$ cat config.mk
export PLATFORM = asap7
export DESIGN_NAME = wishbone_fetch_master
export DESIGN_NICKNAME = d
export VERILOG_FILES = /design/src/rtl/wishbone_fetch_master.sv
export SDC_FILE = /design/constraint.sdc
export NUM_CORES = 1
export LEC_CHECK = 0
export ABC_CLOCK_PERIOD_IN_PS = 190
export BUFFER_PORTS_ARGS = -buffer_cell BUFx2_ASAP7_75t_R
export CAP_MARGIN = 30
export CORE_UTILIZATION = 30
export CORNER = BC
export CTS_BUF_LIST = BUFx4_ASAP7_75t_R BUFx8_ASAP7_75t_R
export CTS_CLUSTER_SIZE = 12
export DETAILED_ROUTE_END_ITERATION = 6
export PLACE_DENSITY_LB_ADDON = 0.12
export SYNTH_ARGS = -nofsm -noshare
export SYNTH_HDL_FRONTEND = slang
export SYNTH_SLANG_ARGS = --single-unit
$ cat constraint.sdc
# times in ps, capacitances in fF
create_clock -name clk_i -period 190 [get_ports clk_i]
set_input_delay 28.5 -clock clk_i [delete_from_list [all_inputs] [get_ports clk_i]]
set_output_delay 28.5 -clock clk_i [all_outputs]
set_load 5 [all_outputs]
$ cat src/rtl/wishbone_fetch_master.sv
// Single-beat Wishbone classic read initiator for instruction fetch, with flush support.
// Optional bus-timeout watchdog enabled by defining WB_FETCH_TIMEOUT_EN.
module wishbone_fetch_master #(
    parameter int ADDR_W      = 10,
    parameter int DATA_W      = 32,
    parameter int TIMEOUT_CYC = 255
) (
    input  logic              clk_i,
    input  logic              rst_i,
    input  logic              req_i,
    input  logic [ADDR_W-1:0] addr_i,
    input  logic              flush_i,
    output logic              ready_o,
    output logic [DATA_W-1:0] rdata_o,
    output logic              valid_o,
    output logic              err_o,
    output logic              cyc_o,
    output logic              stb_o,
    output logic              we_o,
    output logic [3:0]        sel_o,
    output logic [ADDR_W-1:0] adr_o,
    output logic [DATA_W-1:0] dat_o,
    input  logic [DATA_W-1:0] dat_i,
    input  logic              ack_i
);

    typedef enum logic [1:0] {IDLE, BUSY, GAP} state_e;

    state_e            state_q, state_d;
    logic              cyc_q, cyc_d;
    logic [ADDR_W-1:0] adr_q, adr_d;
    logic [DATA_W-1:0] rdata_q, rdata_d;
    logic              valid_q, valid_d;
    logic              err_q, err_d;
    logic              kill_q, kill_d;
    logic              timeout;

`ifdef WB_FETCH_TIMEOUT_EN
    localparam int CNT_W = ($clog2(TIMEOUT_CYC + 1) > 8) ? $clog2(TIMEOUT_CYC + 1) : 8;
    logic [CNT_W-1:0] cnt_q;

    // Counter sits at zero outside BUSY, so it is always clear on entry.
    always_ff @(posedge clk_i or posedge rst_i) begin
        if (rst_i) begin
            cnt_q <= '0;
        end else if (state_q != BUSY) begin
            cnt_q <= '0;
        end else if (!ack_i) begin
            cnt_q <= cnt_q + 1'b1;
        end
    end

    assign timeout = (state_q == BUSY) && !ack_i && (cnt_q == CNT_W'(TIMEOUT_CYC - 1));
`else
    // Without the watchdog a fetch waits for ack forever.
    assign timeout = (TIMEOUT_CYC < 0);
`endif

    always_ff @(posedge clk_i or posedge rst_i) begin
        if (rst_i) begin
            state_q <= IDLE;
            cyc_q   <= 1'b0;
            adr_q   <= '0;
            rdata_q <= '0;
            valid_q <= 1'b0;
            err_q   <= 1'b0;
            kill_q  <= 1'b0;
        end else begin
            state_q <= state_d;
            cyc_q   <= cyc_d;
            adr_q   <= adr_d;
            rdata_q <= rdata_d;
            valid_q <= valid_d;
            err_q   <= err_d;
            kill_q  <= kill_d;
        end
    end

    always_comb begin
        state_d = state_q;
        cyc_d   = cyc_q;
        adr_d   = adr_q;
        rdata_d = rdata_q;
        valid_d = 1'b0;
        err_d   = 1'b0;
        kill_d  = kill_q;
        case (state_q)
            IDLE: begin
                if (req_i) begin
                    adr_d   = addr_i;
                    cyc_d   = 1'b1;
                    kill_d  = flush_i;
                    state_d = BUSY;
                end
            end
            BUSY: begin
                if (flush_i) begin
                    kill_d = 1'b1;
                end
                if (ack_i) begin
                    cyc_d   = 1'b0;
                    state_d = GAP;
                    // A flush seen now or earlier in the cycle discards the word.
                    if (!kill_q && !flush_i) begin
                        rdata_d = dat_i;
                        valid_d = 1'b1;
                    end
                end else if (timeout) begin
                    cyc_d   = 1'b0;
                    state_d = GAP;
                    err_d   = !kill_q && !flush_i;
                end
            end
            GAP: begin
                kill_d  = 1'b0;
                state_d = IDLE;
            end
            default: begin
                state_d = IDLE;
            end
        endcase
    end

    assign ready_o = (state_q == IDLE);
    assign rdata_o = rdata_q;
    assign valid_o = valid_q;
    assign err_o   = err_q;
    assign cyc_o   = cyc_q;
    assign stb_o   = cyc_q;
    assign we_o    = 1'b0;
    assign sel_o   = 4'hF;
    assign adr_o   = adr_q;
    assign dat_o   = '0;

endmodule

==> results of run 1 <==
per-stage QoR:
step / power [mW] / cells / utilization, % / area, um2 / setup WS, ps
6_report: 2.10 / 476 / 40.1 / 45.6 / 8.48
5_1_grt: 2.18 / 476 / 40.1 / 45.6 / 4.96
4_1_cts: 2.12 / 476 / 40.1 / 45.6 / 7.29
3_5_place_dp: 1.91 / 457 / 38.7 / 44.0 / 26.1
3_3_place_gp: 1.91 / 457 / 38.7 / 44.0 / 27.1
2_1_floorplan: 1.66 / 334 / - / 38.9 / 48.2
registers in the layout, indices dropped and copies added, names as in the netlist:
| name | count |
|---|---|
| rdata_o | 32 |
| adr_o | 10 |
| state_q | 2 |
| cyc_o | 1 |
| kill_q | 1 |
| valid_o | 1 |
routing by layer:
| layer | GRT usage [%] | vias up | part of all wire [%] |
|---|---|---|---|
| M6 | 0 | 0 | 0 |
| M7 | 0 | - | 0 |
| M3 | 10.5 | 183 | 43 |
| M4 | 3.48 | 77 | 12 |
| M5 | 2.42 | 0 | 6.7 |
| M1 | - | 1001 | - |
| M2 | 12.8 | 1391 | 38 |
cells in the final DEF (no fill, tap or decap), drive strengths merged:
cell type / instances
OAI21: 1
TIEHI: 51
BUF: 120
AND5: 1
OA211: 1
NAND2: 12
NOR2: 1
AND3: 1
TIELO: 34
AO21: 2
INV: 50
AO22: 1
OA21: 42
AND2: 1
NAND3: 1
DFFASRHQN: 47
OR5: 32
Yosys cell counts:
library cell	n
OR5x1_ASAP7_75t_R	32
DFFASRHQNx1_ASAP7_75t_R	47
NAND3x1_ASAP7_75t_R	1
NOR2x1_ASAP7_75t_R	1
TIELOx1_ASAP7_75t_R	1
BUFx2_ASAP7_75t_R	50
INVx1_ASAP7_75t_R	47
AO22x1_ASAP7_75t_R	1
AND3x1_ASAP7_75t_R	1
OA211x2_ASAP7_75t_R	1
AO21x1_ASAP7_75t_R	2
TIEHIx1_ASAP7_75t_R	1
OAI21x1_ASAP7_75t_R	1
BUFx6f_ASAP7_75t_R	8
AND2x2_ASAP7_75t_R	1
NAND2x1_ASAP7_75t_R	11
NAND2x2_ASAP7_75t_R	1
OA21x2_ASAP7_75t_R	42
AND5x2_ASAP7_75t_R	1
INVx5_ASAP7_75t_R	1
how the worst max path moves through the flow:
stage,startpoint,end,slack [ps],cells after the start
final,state_q[1],ready_o,8,2
after global routing,state_q[1],ready_o,5,2
after CTS,state_q[1],ready_o,7,2
after detailed placement,state_q[1],rdata_o[4],26,3
after global placement,state_q[1],rdata_o[8],27,3
after floorplan,state_q[0],rdata_o[0],48,5
kinds of logic (layout without fill, tap and decap cells):
group	Yosys count	in the layout	synth area share, %
flops	47	47	50.5
compound gates	47	47	13.7
buf+inv	106	170	19.8
simple gates	49	49	15.8
other cells	2	85	0.248
power by group through the flow:
stage               clock, mW  sequential, mW  combinational, mW
floorplan                   0           0.748              0.913
global placement            0           0.768               1.14
detailed placement          0           0.765               1.14
CTS                     0.209           0.749               1.16
global route            0.219           0.759               1.20
finish                  0.205           0.748               1.15
layout make-up:
cell class / instances / area share (%)
Clock buffer: 6 / 1.34
Clock inverter: 2 / 0.320
Inverter: 48 / 4.73
Multi-Input combinational cell: 96 / 22.8
Sequential cell: 47 / 39.1
Tap cell: 78 / 4.99
Tie cell: 85 / 8.15
Timing Repair Buffer: 114 / 18.6
worst max-delay path, cell delays in order, from the launching register on:
cell	delay, ps
DFFASRHQNx1_ASAP7_75t_R	65
AND2x2_ASAP7_75t_R	24
BUFx2_ASAP7_75t_R	19
what timing repair did:
item / in CTS / in global routing
gates resized for setup: 0 / 0
hold buffers: 10 / 0
setup buffers: 1 / 0
setup endpoints to repair: 1 / 0
hold endpoints to repair: 10 / 0
==> results summary, run 1 <==
In this run the core area contains 39 standard-cell rows. After synthesis, the cell types taking the most area are DFFASRHQNx1_ASAP7_75t_R, OA21x2_ASAP7_75t_R, OR5x1_ASAP7_75t_R, BUFx2_ASAP7_75t_R, INVx1_ASAP7_75t_R. Across the routed clock network, the largest skew measured is 4.05 ps. For this run the aggregate overflow at the end of global routing stands at 0. The mapped netlist covers 35.3 um2.

The tightest min-delay check is of the input port to async pin type. The portion of total power attributed to combinational logic is 54.7%. The total area of sequential cells came out at 17.8 um2. The critical path in this run is classified as flop to output port. The tree is rooted in a BUFx4_ASAP7_75t_R. The share of the Yosys chip area taken by registers is 50.5%.

From synthesis to final layout, the design area changed by 29.3%. The number of pins with negative max-slew slack in the final report is 0. The final antenna diode count came out at 0. The required time of the critical path is 162 ps.

Per report_power, the sequential group accounts for 35.6% of the total. The number of maximum-capacitance constraint violations is 0. The detailed router put a total of 309 um of wire on M2. The number of sinks handled by clock tree synthesis is 47. The share of post-route cells with drive strength above 1 came out at 42.5%. The total number of vias came out at 2652. The achievable clock frequency came out at 5510 MHz.

The yosys synthesis warning count is 1. At the pin with the least slew margin, the transition time is 81.5 ps. Dividing total power by cell area gives a power density of 46100 nW/um2. The switching part of the total power is 43.1%.

The leakage power summed over all cells came out at 19.1 nW. The total internal power is 1.20 mW. The detailed-routed wire length on M4 came out at 98 um. The clock latency of the later-clocked register in the worst-skew pair is 44 ps. The arrival time at the worst endpoint came out at 153 ps. The detailed router's first-iteration violation count is 22. The die outline area is 165 um2. In this run the critical register-to-register path is captured at rdata_o[27]. The portion of total power attributed to the clock network came out at 9.7%. The residual DRC count came out at 0. Of the available clock period, the critical path in the final layout requires 95.5%. The combined global-route utilization of all metal layers is 5.87%. The first global-routing pass estimated 1240 um of wire.

Of all cell types, the one taking the most synthesized area is DFFASRHQNx1_ASAP7_75t_R. The H-tree generated during clock tree synthesis spans 2 levels. During placement, the flow inserted port buffers numbering 92. Setup repair after global routing left no endpoint under its margin. The total count of hold-check failures in the final report is 0. The run finished with clean final reports. The width of the die is 12.8 um. Headroom to the max-slew limit came out at 74.5%. The total routed wirelength came out at 811 um. Measured along the y axis, the die boundary spans 12.8 um. The multi-input combinational cell area came out at 10.4 um2. The number of endpoints failing setup at the final stage came out at 0.

The standard cell core area is 114 um2. The distinct cell type count after synthesis came out at 20. The total of fill cells in the finished design is 625. The via count of the first global-routing pass came out at 2537. The biggest fanout along the worst timing path is 8. The remaining number of nets flagged by the antenna check after routing came out at 0. Counting cells, the worst reg-to-reg path comes to 3. In this run the power spent charging and discharging nets is 0.906 mW. Summed over all nets, the half-perimeter wirelength after detailed placement is 598 um. At the end of routability-driven placement, the weighted congestion stood at 0.523. The number of iterations in the first detailed-routing pass came out at 2.

The worst hold slack across all endpoints is 0.265 ps. The M3 wirelength from detailed routing is 347 um. The maximum number of pins on one net before global-route repair is 35.

The mean post-synth cell area came out at 0.140 um2. The worst setup path is captured at an output port. The average via count per standard cell is 5.57.

The number of buffers between clock root and the deepest sink is 2. The starting utilization of the core area came out at 31.0%. The clock transition time at the flip-flop clock pins of the worst setup and hold paths came out at 20 ps. The setup check on the worst reg-to-reg path leaves a slack of 17 ps. TritonCTS built the clock tree. The final net count came out at 444. Summed over all failing endpoints, the final setup total negative slack is 0 ps. The launch point of the worst reg-to-reg path is state_q[1]. STA classifies the critical path startpoint as a flop. In this run, synthesis produced a sequential element count of 47.

The share of synthesized area in the top cell type comes to 50.5%. The number of buffers added by the clock tree synthesis step came out at 5. The maximum vdd drop is 0.0140 V.

131 I/O pins were placed. Subtracting the final worst setup slack from the clock period gives 182 ps. After technology mapping, the gate count stands at 251. The wire length per cell after detailed routing is 1.70 um.
No activity file was read; power rests on OpenSTA's default activity.
==> run 2, diff against run 1 <==
HOLD_SLACK_MARGIN = 2.0   (was not set)
==> run 2 against run 1 <==
  * Maximum frequency hardly changed
  * Sequential power hardly changed
  * Sequential share of layout area is 0.062 points lower
  * Routed wire length is 0.25% lower
  * Die area stayed put
  * Combinational power hardly changed
  * Setup slack hardly changed
  * Register-to-register slack better by 4 ps
  * Non-clock buffer count is 1 higher
  * First-iteration DRC count is 23% higher
==> results summary, run 2 (same netlist as run 1, synthesis figures left out) <==
For hold timing, the worst endpoint is state_q[1]. The minimum setup slack among reg-to-reg paths came out at 20 ps (was 17 ps). The number of pins with negative max-slew slack in the final report came to 0 (unchanged). The number of flip-flops under the largest register name came to 32 (unchanged). The most common library cell in the layout ignoring fill and taps is BUFx2_ASAP7_75t_R (unchanged). The clock latency of the later-clocked register in the worst-skew pair came to 44 ps (about the same).

The total number of vias came out at 2669 (was 2652). The total count of hold-check failures in the final report is 0 (unchanged). The share of post-route cells with drive strength above 1 was 42.6% (was 42.5%). The weighted congestion at the end of routability-driven global placement is 0.523 (unchanged). The setup slack after layout is 8.44 ps (was 8.48 ps).

The clock transition time at the flip-flop clock pins of the worst setup and hold paths came out at 20 ps (about the same). The required time of the critical path is 162 ps (about the same). The startpoint identified for the worst hold timing path is ack_i.

The final critical delay including setup and external delays is 182 ps (about the same). The portion of total power attributed to combinational logic was 54.7% (about the same). The number of maximum-capacitance constraint violations came out at 0 (unchanged). The worst setup path category was flop to output port (unchanged).

The width of the die came out at 12.8 um (unchanged). The M3 wirelength from detailed routing came to 347 um (unchanged). The final net count came out at 445 (was 444).

The starting utilization of the core area came out at 31.0% (unchanged). The die outline area came out at 165 um2 (unchanged). The residual DRC count is 0 (unchanged). The launch point of the worst reg-to-reg path is state_q[1] (unchanged). The quantity of I/O buffers inserted on ports was 92 (unchanged). The average via count per standard cell came to 5.60 (was 5.57). The combined global-route utilization of all metal layers was 5.89% (was 5.87%). The wire length per cell after detailed routing is 1.70 um (about the same). The number of sinks handled by clock tree synthesis is 47 (unchanged). The number of buffers added by the clock tree synthesis step came out at 5 (unchanged).

The switching power summed over all nets came out at 0.906 mW (about the same). The via count of the first global-routing pass was 2555 (was 2537). The total congestion overflow is 0 (unchanged). The detailed router's first-iteration violation count came to 27 (was 22). The number of endpoints failing setup at the final stage is 0 (unchanged). The portion of total power attributed to the clock network is 9.8% (was 9.7%). The global-route wire length before repair came to 1240 um (about the same). The half-perimeter wire length of the detailed placement result came out at 598 um (unchanged). The number of iterations in the first detailed-routing pass came out at 3 (was 2). The startpoint kind of the worst setup timing path is a flop (unchanged).

The sum of routed wire segments on M2 came to 306 um (was 309 um). Result of the run: completed (unchanged). The fraction of power consumed by sequential logic is 35.6% (about the same). The biggest fanout along the worst timing path is 8 (unchanged).

The number of H-tree levels is 2 (unchanged). The detailed-routed wire length on M4 was 101 um (was 98 um). The number of buffers between clock root and the deepest sink is 2 (unchanged). The TritonCTS clock tree is done (unchanged).

The leakage power summed over all cells is 19.2 nW (was 19.1 nW). The cell depth of the worst min-delay path is 2. The remaining number of nets flagged by the antenna check after routing came out at 0 (unchanged). The final clock skew is 4.18 ps (was 4.05 ps). The arrival time at the worst endpoint is 153 ps (about the same). The die outline height is 12.8 um (unchanged). The destination of the worst register-to-register timing path is rdata_o[10] (was rdata_o[27]). The type of destination of the critical path is an output port (unchanged). The maximum number of pins on one net before global-route repair is 35 (unchanged).

The start point of the critical path is state_q[1] (unchanged). The area added between synthesis and finish came out at 29.5% (was 29.3%). The headroom to the max-slew limit came out at 74.4% (was 74.5%).

The top-level port count came out at 131 (unchanged). The switching part of the total power came out at 43.1% (about the same). The clock root buffer master was BUFx4_ASAP7_75t_R (unchanged). The final antenna diode count came out at 0 (unchanged). The standard cell core area came to 114 um2 (unchanged). Unrepaired setup endpoints after global routing: false (unchanged).

The number of rows in the core area came out at 39 (unchanged). The number of cell instances on the worst register-to-register path came out at 3 (unchanged). The minimum setup slack after placement is 26.1 ps (unchanged).

The number of gates given a new drive strength after cts is 0 (unchanged). The post-route clock period utilization was 95.6% (was 95.5%). The actual transition at the worst max-transition pin came to 82.1 ps (was 81.5 ps). The achievable clock frequency is 5510 MHz (about the same). The total routed wirelength is 809 um (was 811 um).

The total internal power came out at 1.20 mW (about the same). Highest-count cells in the layout ignoring fill and taps: BUFx2_ASAP7_75t_R, TIEHIx1_ASAP7_75t_R, INVx1_ASAP7_75t_R, DFFASRHQNx1_ASAP7_75t_R, OA21x2_ASAP7_75t_R (unchanged). The power density over the cells came out at 46100 nW/um2 (about the same).

The sum of negative setup slack is 0 ps (unchanged). The path type of the worst min-delay path is input port to flop (was input port to async pin). The maximum vdd drop is 0.0140 V (about the same).

The total of fill cells in the finished design was 623 (was 625).
## run 2: changes by cell type in the layout (fill, tap and decap cells not counted)
cell / before / now
BUFx2_ASAP7_75t_R: 102 / 103
## run 2: worst max-delay path by stage
stage / endpoint / slack, ps / cells after the start
final: ready_o / 8 / 2
after global routing: ready_o / 5 / 2
after CTS: ready_o / 7 / 2
after detailed placement: rdata_o[4] / 26 / 3
after floorplan: rdata_o[0] / 48 / 5
after global placement: rdata_o[8] / 27 / 3
## run 2: what timing repair did
item,4_1_cts,5_1_grt
setup buffers,1,0
hold buffers,11,0
setup endpoints to repair,1,0
hold endpoints to repair,22,0
## run 2: layer usage
| layer | global-route usage, % | part of all wire [%] | vias up |
|---|---|---|---|
| M1 | - | - | 1003 |
| M5 | 2.42 | 6.7 | 0 |
| M3 | 10.7 | 43 | 189 |
| M7 | 0 | 0 | - |
| M6 | 0 | 0 | 0 |
| M4 | 3.53 | 12 | 77 |
| M2 | 12.6 | 38 | 1400 |
## run 2: worst max-delay path, stage by stage (launching register included)
cell,delay (ps)
DFFASRHQNx1_ASAP7_75t_R,65
AND2x2_ASAP7_75t_R,24
BUFx2_ASAP7_75t_R,19
## run 2: area by class of cell
class                      instances  area (um2)  area share (%)
clock buffer                       6       0.612            1.34
clock inverter                     2       0.146           0.319
timing repair buffer             115        8.56            18.7
sequential                        47        17.8            39.0
multi-input combinational         96        10.4            22.7
tie                               85        3.72            8.14
tap                               78        2.27            4.98
inverter                          48        2.16            4.73
## run 2: power groups by stage
| stage | clock, mW | combinational [mW] | sequential [mW] |
|---|---|---|---|
| floorplan | 0 | 0.913 | 0.748 |
| global placement | 0 | 1.14 | 0.768 |
| detailed placement | 0 | 1.14 | 0.765 |
| CTS | 0.209 | 1.16 | 0.749 |
| global route | 0.219 | 1.20 | 0.759 |
| finish | 0.205 | 1.15 | 0.748 |
## run 2: through the flow
stage | hold slack, ps | cell area [um2] | std cells | power [mW] | utilization (%)
6_report | 4.16 | 45.7 | 477 | 2.10 | 40.2
5_1_grt | 4.14 | 45.7 | 477 | 2.18 | 40.2
4_1_cts | 3.51 | 45.7 | 477 | 2.12 | 40.2
3_5_place_dp | 38.7 | 44.0 | 457 | 1.91 | 38.7
3_3_place_gp | 38.4 | 44.0 | 457 | 1.91 | 38.7
2_1_floorplan | 31.4 | 38.9 | 334 | 1.66 | -
==> run 3, diff against run 2 <==
CTS_BUF_LIST = BUFx16f_ASAP7_75t_R   (was BUFx4_ASAP7_75t_R BUFx8_ASAP7_75t_R)
==> run 3 against run 2 <==
  * Setup slack better by 10 ps
  * Sequential share of layout area is 0.20 points lower
  * Register-to-register slack hardly changed
  * Hold slack better by 5.8 ps
  * Count of clock-buffer cells in the layout is 1 lower
  * Die area stayed put
  * Global-route usage hardly changed
  * Sequential power is 0.7% higher
  * Critical endpoint is now rdata_o[28]
  * Non-clock buffer count is 11 lower
  * Total power is 9.1% higher
  * Clock power is 92% higher
  * Routed wire length is 0.62% lower
==> results summary, run 3 (same netlist as run 1, synthesis figures left out) <==
The headroom to the max-slew limit is 74.6% (was 74.4%). The achievable clock frequency came out at 5840 MHz (was 5510 MHz). The top-level port count came out at 131 (unchanged). The average via count per standard cell came to 5.61 (was 5.60).

The power density over the cells came out at 50000 nW/um2 (was 46100 nW/um2). The cell depth of the worst min-delay path came out at 2 (unchanged). The maximum number of pins on one net before global-route repair is 35 (unchanged). The total number of vias is 2612 (was 2669).

Unrepaired setup endpoints after global routing: false (unchanged). The worst setup path category was flop to flop (was flop to output port). The post-route clock period utilization came out at 90.2% (was 95.6%). The destination of the worst register-to-register timing path was rdata_o[28] (was rdata_o[10]). The startpoint kind of the worst setup timing path was a flop (unchanged). The width of the die came out at 12.8 um (unchanged). The combined global-route utilization of all metal layers came out at 5.89% (about the same).

The final critical delay including setup and external delays is 171 ps (was 182 ps). The detailed router's first-iteration violation count came to 34 (was 27). The number of cell instances on the worst register-to-register path is 3 (unchanged). The standard cell core area came out at 114 um2 (unchanged). The worst hold path startpoint is addr_i[7] (was ack_i). The half-perimeter wire length of the detailed placement result is 598 um (unchanged).

Highest-count cells in the layout ignoring fill and taps: BUFx2_ASAP7_75t_R, TIEHIx1_ASAP7_75t_R, INVx1_ASAP7_75t_R, DFFASRHQNx1_ASAP7_75t_R, OA21x2_ASAP7_75t_R (unchanged). The area added between synthesis and finish was 30.2% (was 29.5%). The total routed wirelength is 804 um (was 809 um). The starting utilization of the core area is 31.0% (unchanged). The most common library cell in the layout ignoring fill and taps is BUFx2_ASAP7_75t_R (unchanged). The final net count came to 434 (was 445). The wire length per cell after detailed routing was 1.73 um (was 1.70 um). The actual transition at the worst max-transition pin came out at 81.4 ps (was 82.1 ps). The sum of routed wire segments on M2 is 305 um (was 306 um). The number of buffers between clock root and the deepest sink is 2 (unchanged). The path type of the worst min-delay path is input port to flop (unchanged). The count of placed standard cells in the final layout, fillers left out is 466 (was 477). The number of buffers added by the clock tree synthesis step came out at 5 (unchanged). The clock root buffer master was BUFx16f_ASAP7_75t_R (was BUFx4_ASAP7_75t_R). The detailed-routed wire length on M4 is 104 um (was 101 um). The number of cells in the design after placement came to 457 (unchanged). The M3 wirelength from detailed routing came out at 338 um (was 347 um). The setup slack after layout is 18.7 ps (was 8.44 ps).

The final antenna diode count came out at 0 (unchanged). The number of iterations in the first detailed-routing pass is 3 (unchanged). The total count of hold-check failures in the final report is 0 (unchanged).

The share of post-route cells with drive strength above 1 came out at 40.7% (was 42.6%). The final clock skew came out at 2.12 ps (was 4.18 ps). The clock transition time at the flip-flop clock pins of the worst setup and hold paths is 9 ps (was 20 ps). The number of sinks handled by clock tree synthesis came out at 47 (unchanged). The total of fill cells in the finished design came out at 629 (was 623). The minimum setup slack after placement came out at 26.1 ps (unchanged). The number of rows in the core area is 39 (unchanged). The required time of the critical path is 208 ps (was 162 ps). The weighted congestion at the end of routability-driven global placement came out at 0.523 (unchanged).

The minimum setup slack among reg-to-reg paths is 19 ps (was 20 ps). The worst hold endpoint is adr_o[7] (was state_q[1]). The remaining number of nets flagged by the antenna check after routing came out at 0 (unchanged). The residual DRC count was 0 (unchanged). The via count of the first global-routing pass is 2514 (was 2555). The number of pins with negative max-slew slack in the final report is 0 (unchanged).

The sum of negative setup slack came out at 0 ps (unchanged). The die outline area came to 165 um2 (unchanged). The leakage power summed over all cells is 19.9 nW (was 19.2 nW). The biggest fanout along the worst timing path is 23 (was 8). The TritonCTS clock tree is done (unchanged). The die outline height came out at 12.8 um (unchanged). The number of maximum-capacitance constraint violations is 0 (unchanged). The total congestion overflow came to 0 (unchanged). The maximum vdd drop is 0.0151 V (was 0.0140 V).

The quantity of I/O buffers inserted on ports came out at 92 (unchanged). The clock latency of the later-clocked register in the worst-skew pair came out at 32 ps (was 44 ps). The number of endpoints failing setup at the final stage is 0 (unchanged). The global-route wire length before repair came out at 1230 um (was 1240 um). The arrival time at the worst endpoint is 189 ps (was 153 ps). The type of destination of the critical path is a flop (was output port). The number of H-tree levels is 2 (unchanged). Result of the run: completed (unchanged).

The number of flip-flops under the largest register name came out at 32 (unchanged). The launch point of the worst reg-to-reg path is state_q[1] (unchanged).
## run 3: cell types whose count changed in the layout (fill, tap and decap cells not counted), sizes merged
cell,previous run,this run
INV,50,51
BUF,121,109
## run 3: worst max path at each step
stage          slack (ps)          end       start  cells after the start
2_1_floorplan          48   rdata_o[0]  state_q[0]                      5
3_3_place_gp           27   rdata_o[8]  state_q[1]                      3
3_5_place_dp           26   rdata_o[4]  state_q[1]                      3
4_1_cts                21      ready_o  state_q[1]                      2
5_1_grt                17  rdata_o[28]  state_q[1]                      3
6_report               19  rdata_o[28]  state_q[1]                      3
## run 3: metal layers
metal	GRT usage, %	share of wire (%)
M7	0	0
M2	12.9	38
M4	3.48	13
M6	0	0
M3	10.3	42
M5	2.64	7.0
## run 3: final cells by class
class                      instances  area (um2)  area share, %
tap                               78        2.27           4.96
tie                               85        3.72           8.10
timing repair buffer             104        7.76           16.9
clock buffer                       5        1.60           3.49
inverter                          48        2.16           4.70
multi-input combinational         96        10.4           22.6
sequential                        47        17.8           38.8
clock inverter                     3       0.190          0.413
## run 3: repair_timing
item                       4_1_cts  5_1_grt
setup buffers                    1        0
resized for setup                0        0
hold buffers                     0        0
hold endpoints to repair         0        0
setup endpoints to repair        1        0
## run 3: stage by stage
stage / hold slack, ps / power [mW] / utilization [%] / area, um2
finish: 10.0 / 2.29 / 40.4 / 45.9
global route: 8.36 / 2.37 / 40.4 / 45.9
CTS: 9.64 / 2.31 / 40.4 / 45.9
detailed placement: 38.7 / 1.91 / 38.7 / 44.0
floorplan: 31.4 / 1.66 / - / 38.9
global placement: 38.4 / 1.91 / 38.7 / 44.0
## run 3: where the power goes
part / internal (mW) / total [mW] / leakage (nW) / switching, mW
Combinational: 0.450 / 1.15 / 12.5 / 0.696
Clock: 0.246 / 0.394 / 1.74 / 0.148
Sequential: 0.667 / 0.753 / 5.68 / 0.0860
Total: 1.36 / 2.29 / 19.9 / 0.930
## run 3: critical path, stage by stage, from the launching register on
cell	delay (ps)
DFFASRHQNx1_ASAP7_75t_R	63
AND5x2_ASAP7_75t_R	34
BUFx3_ASAP7_75t_R	26
OA21x2_ASAP7_75t_R	24
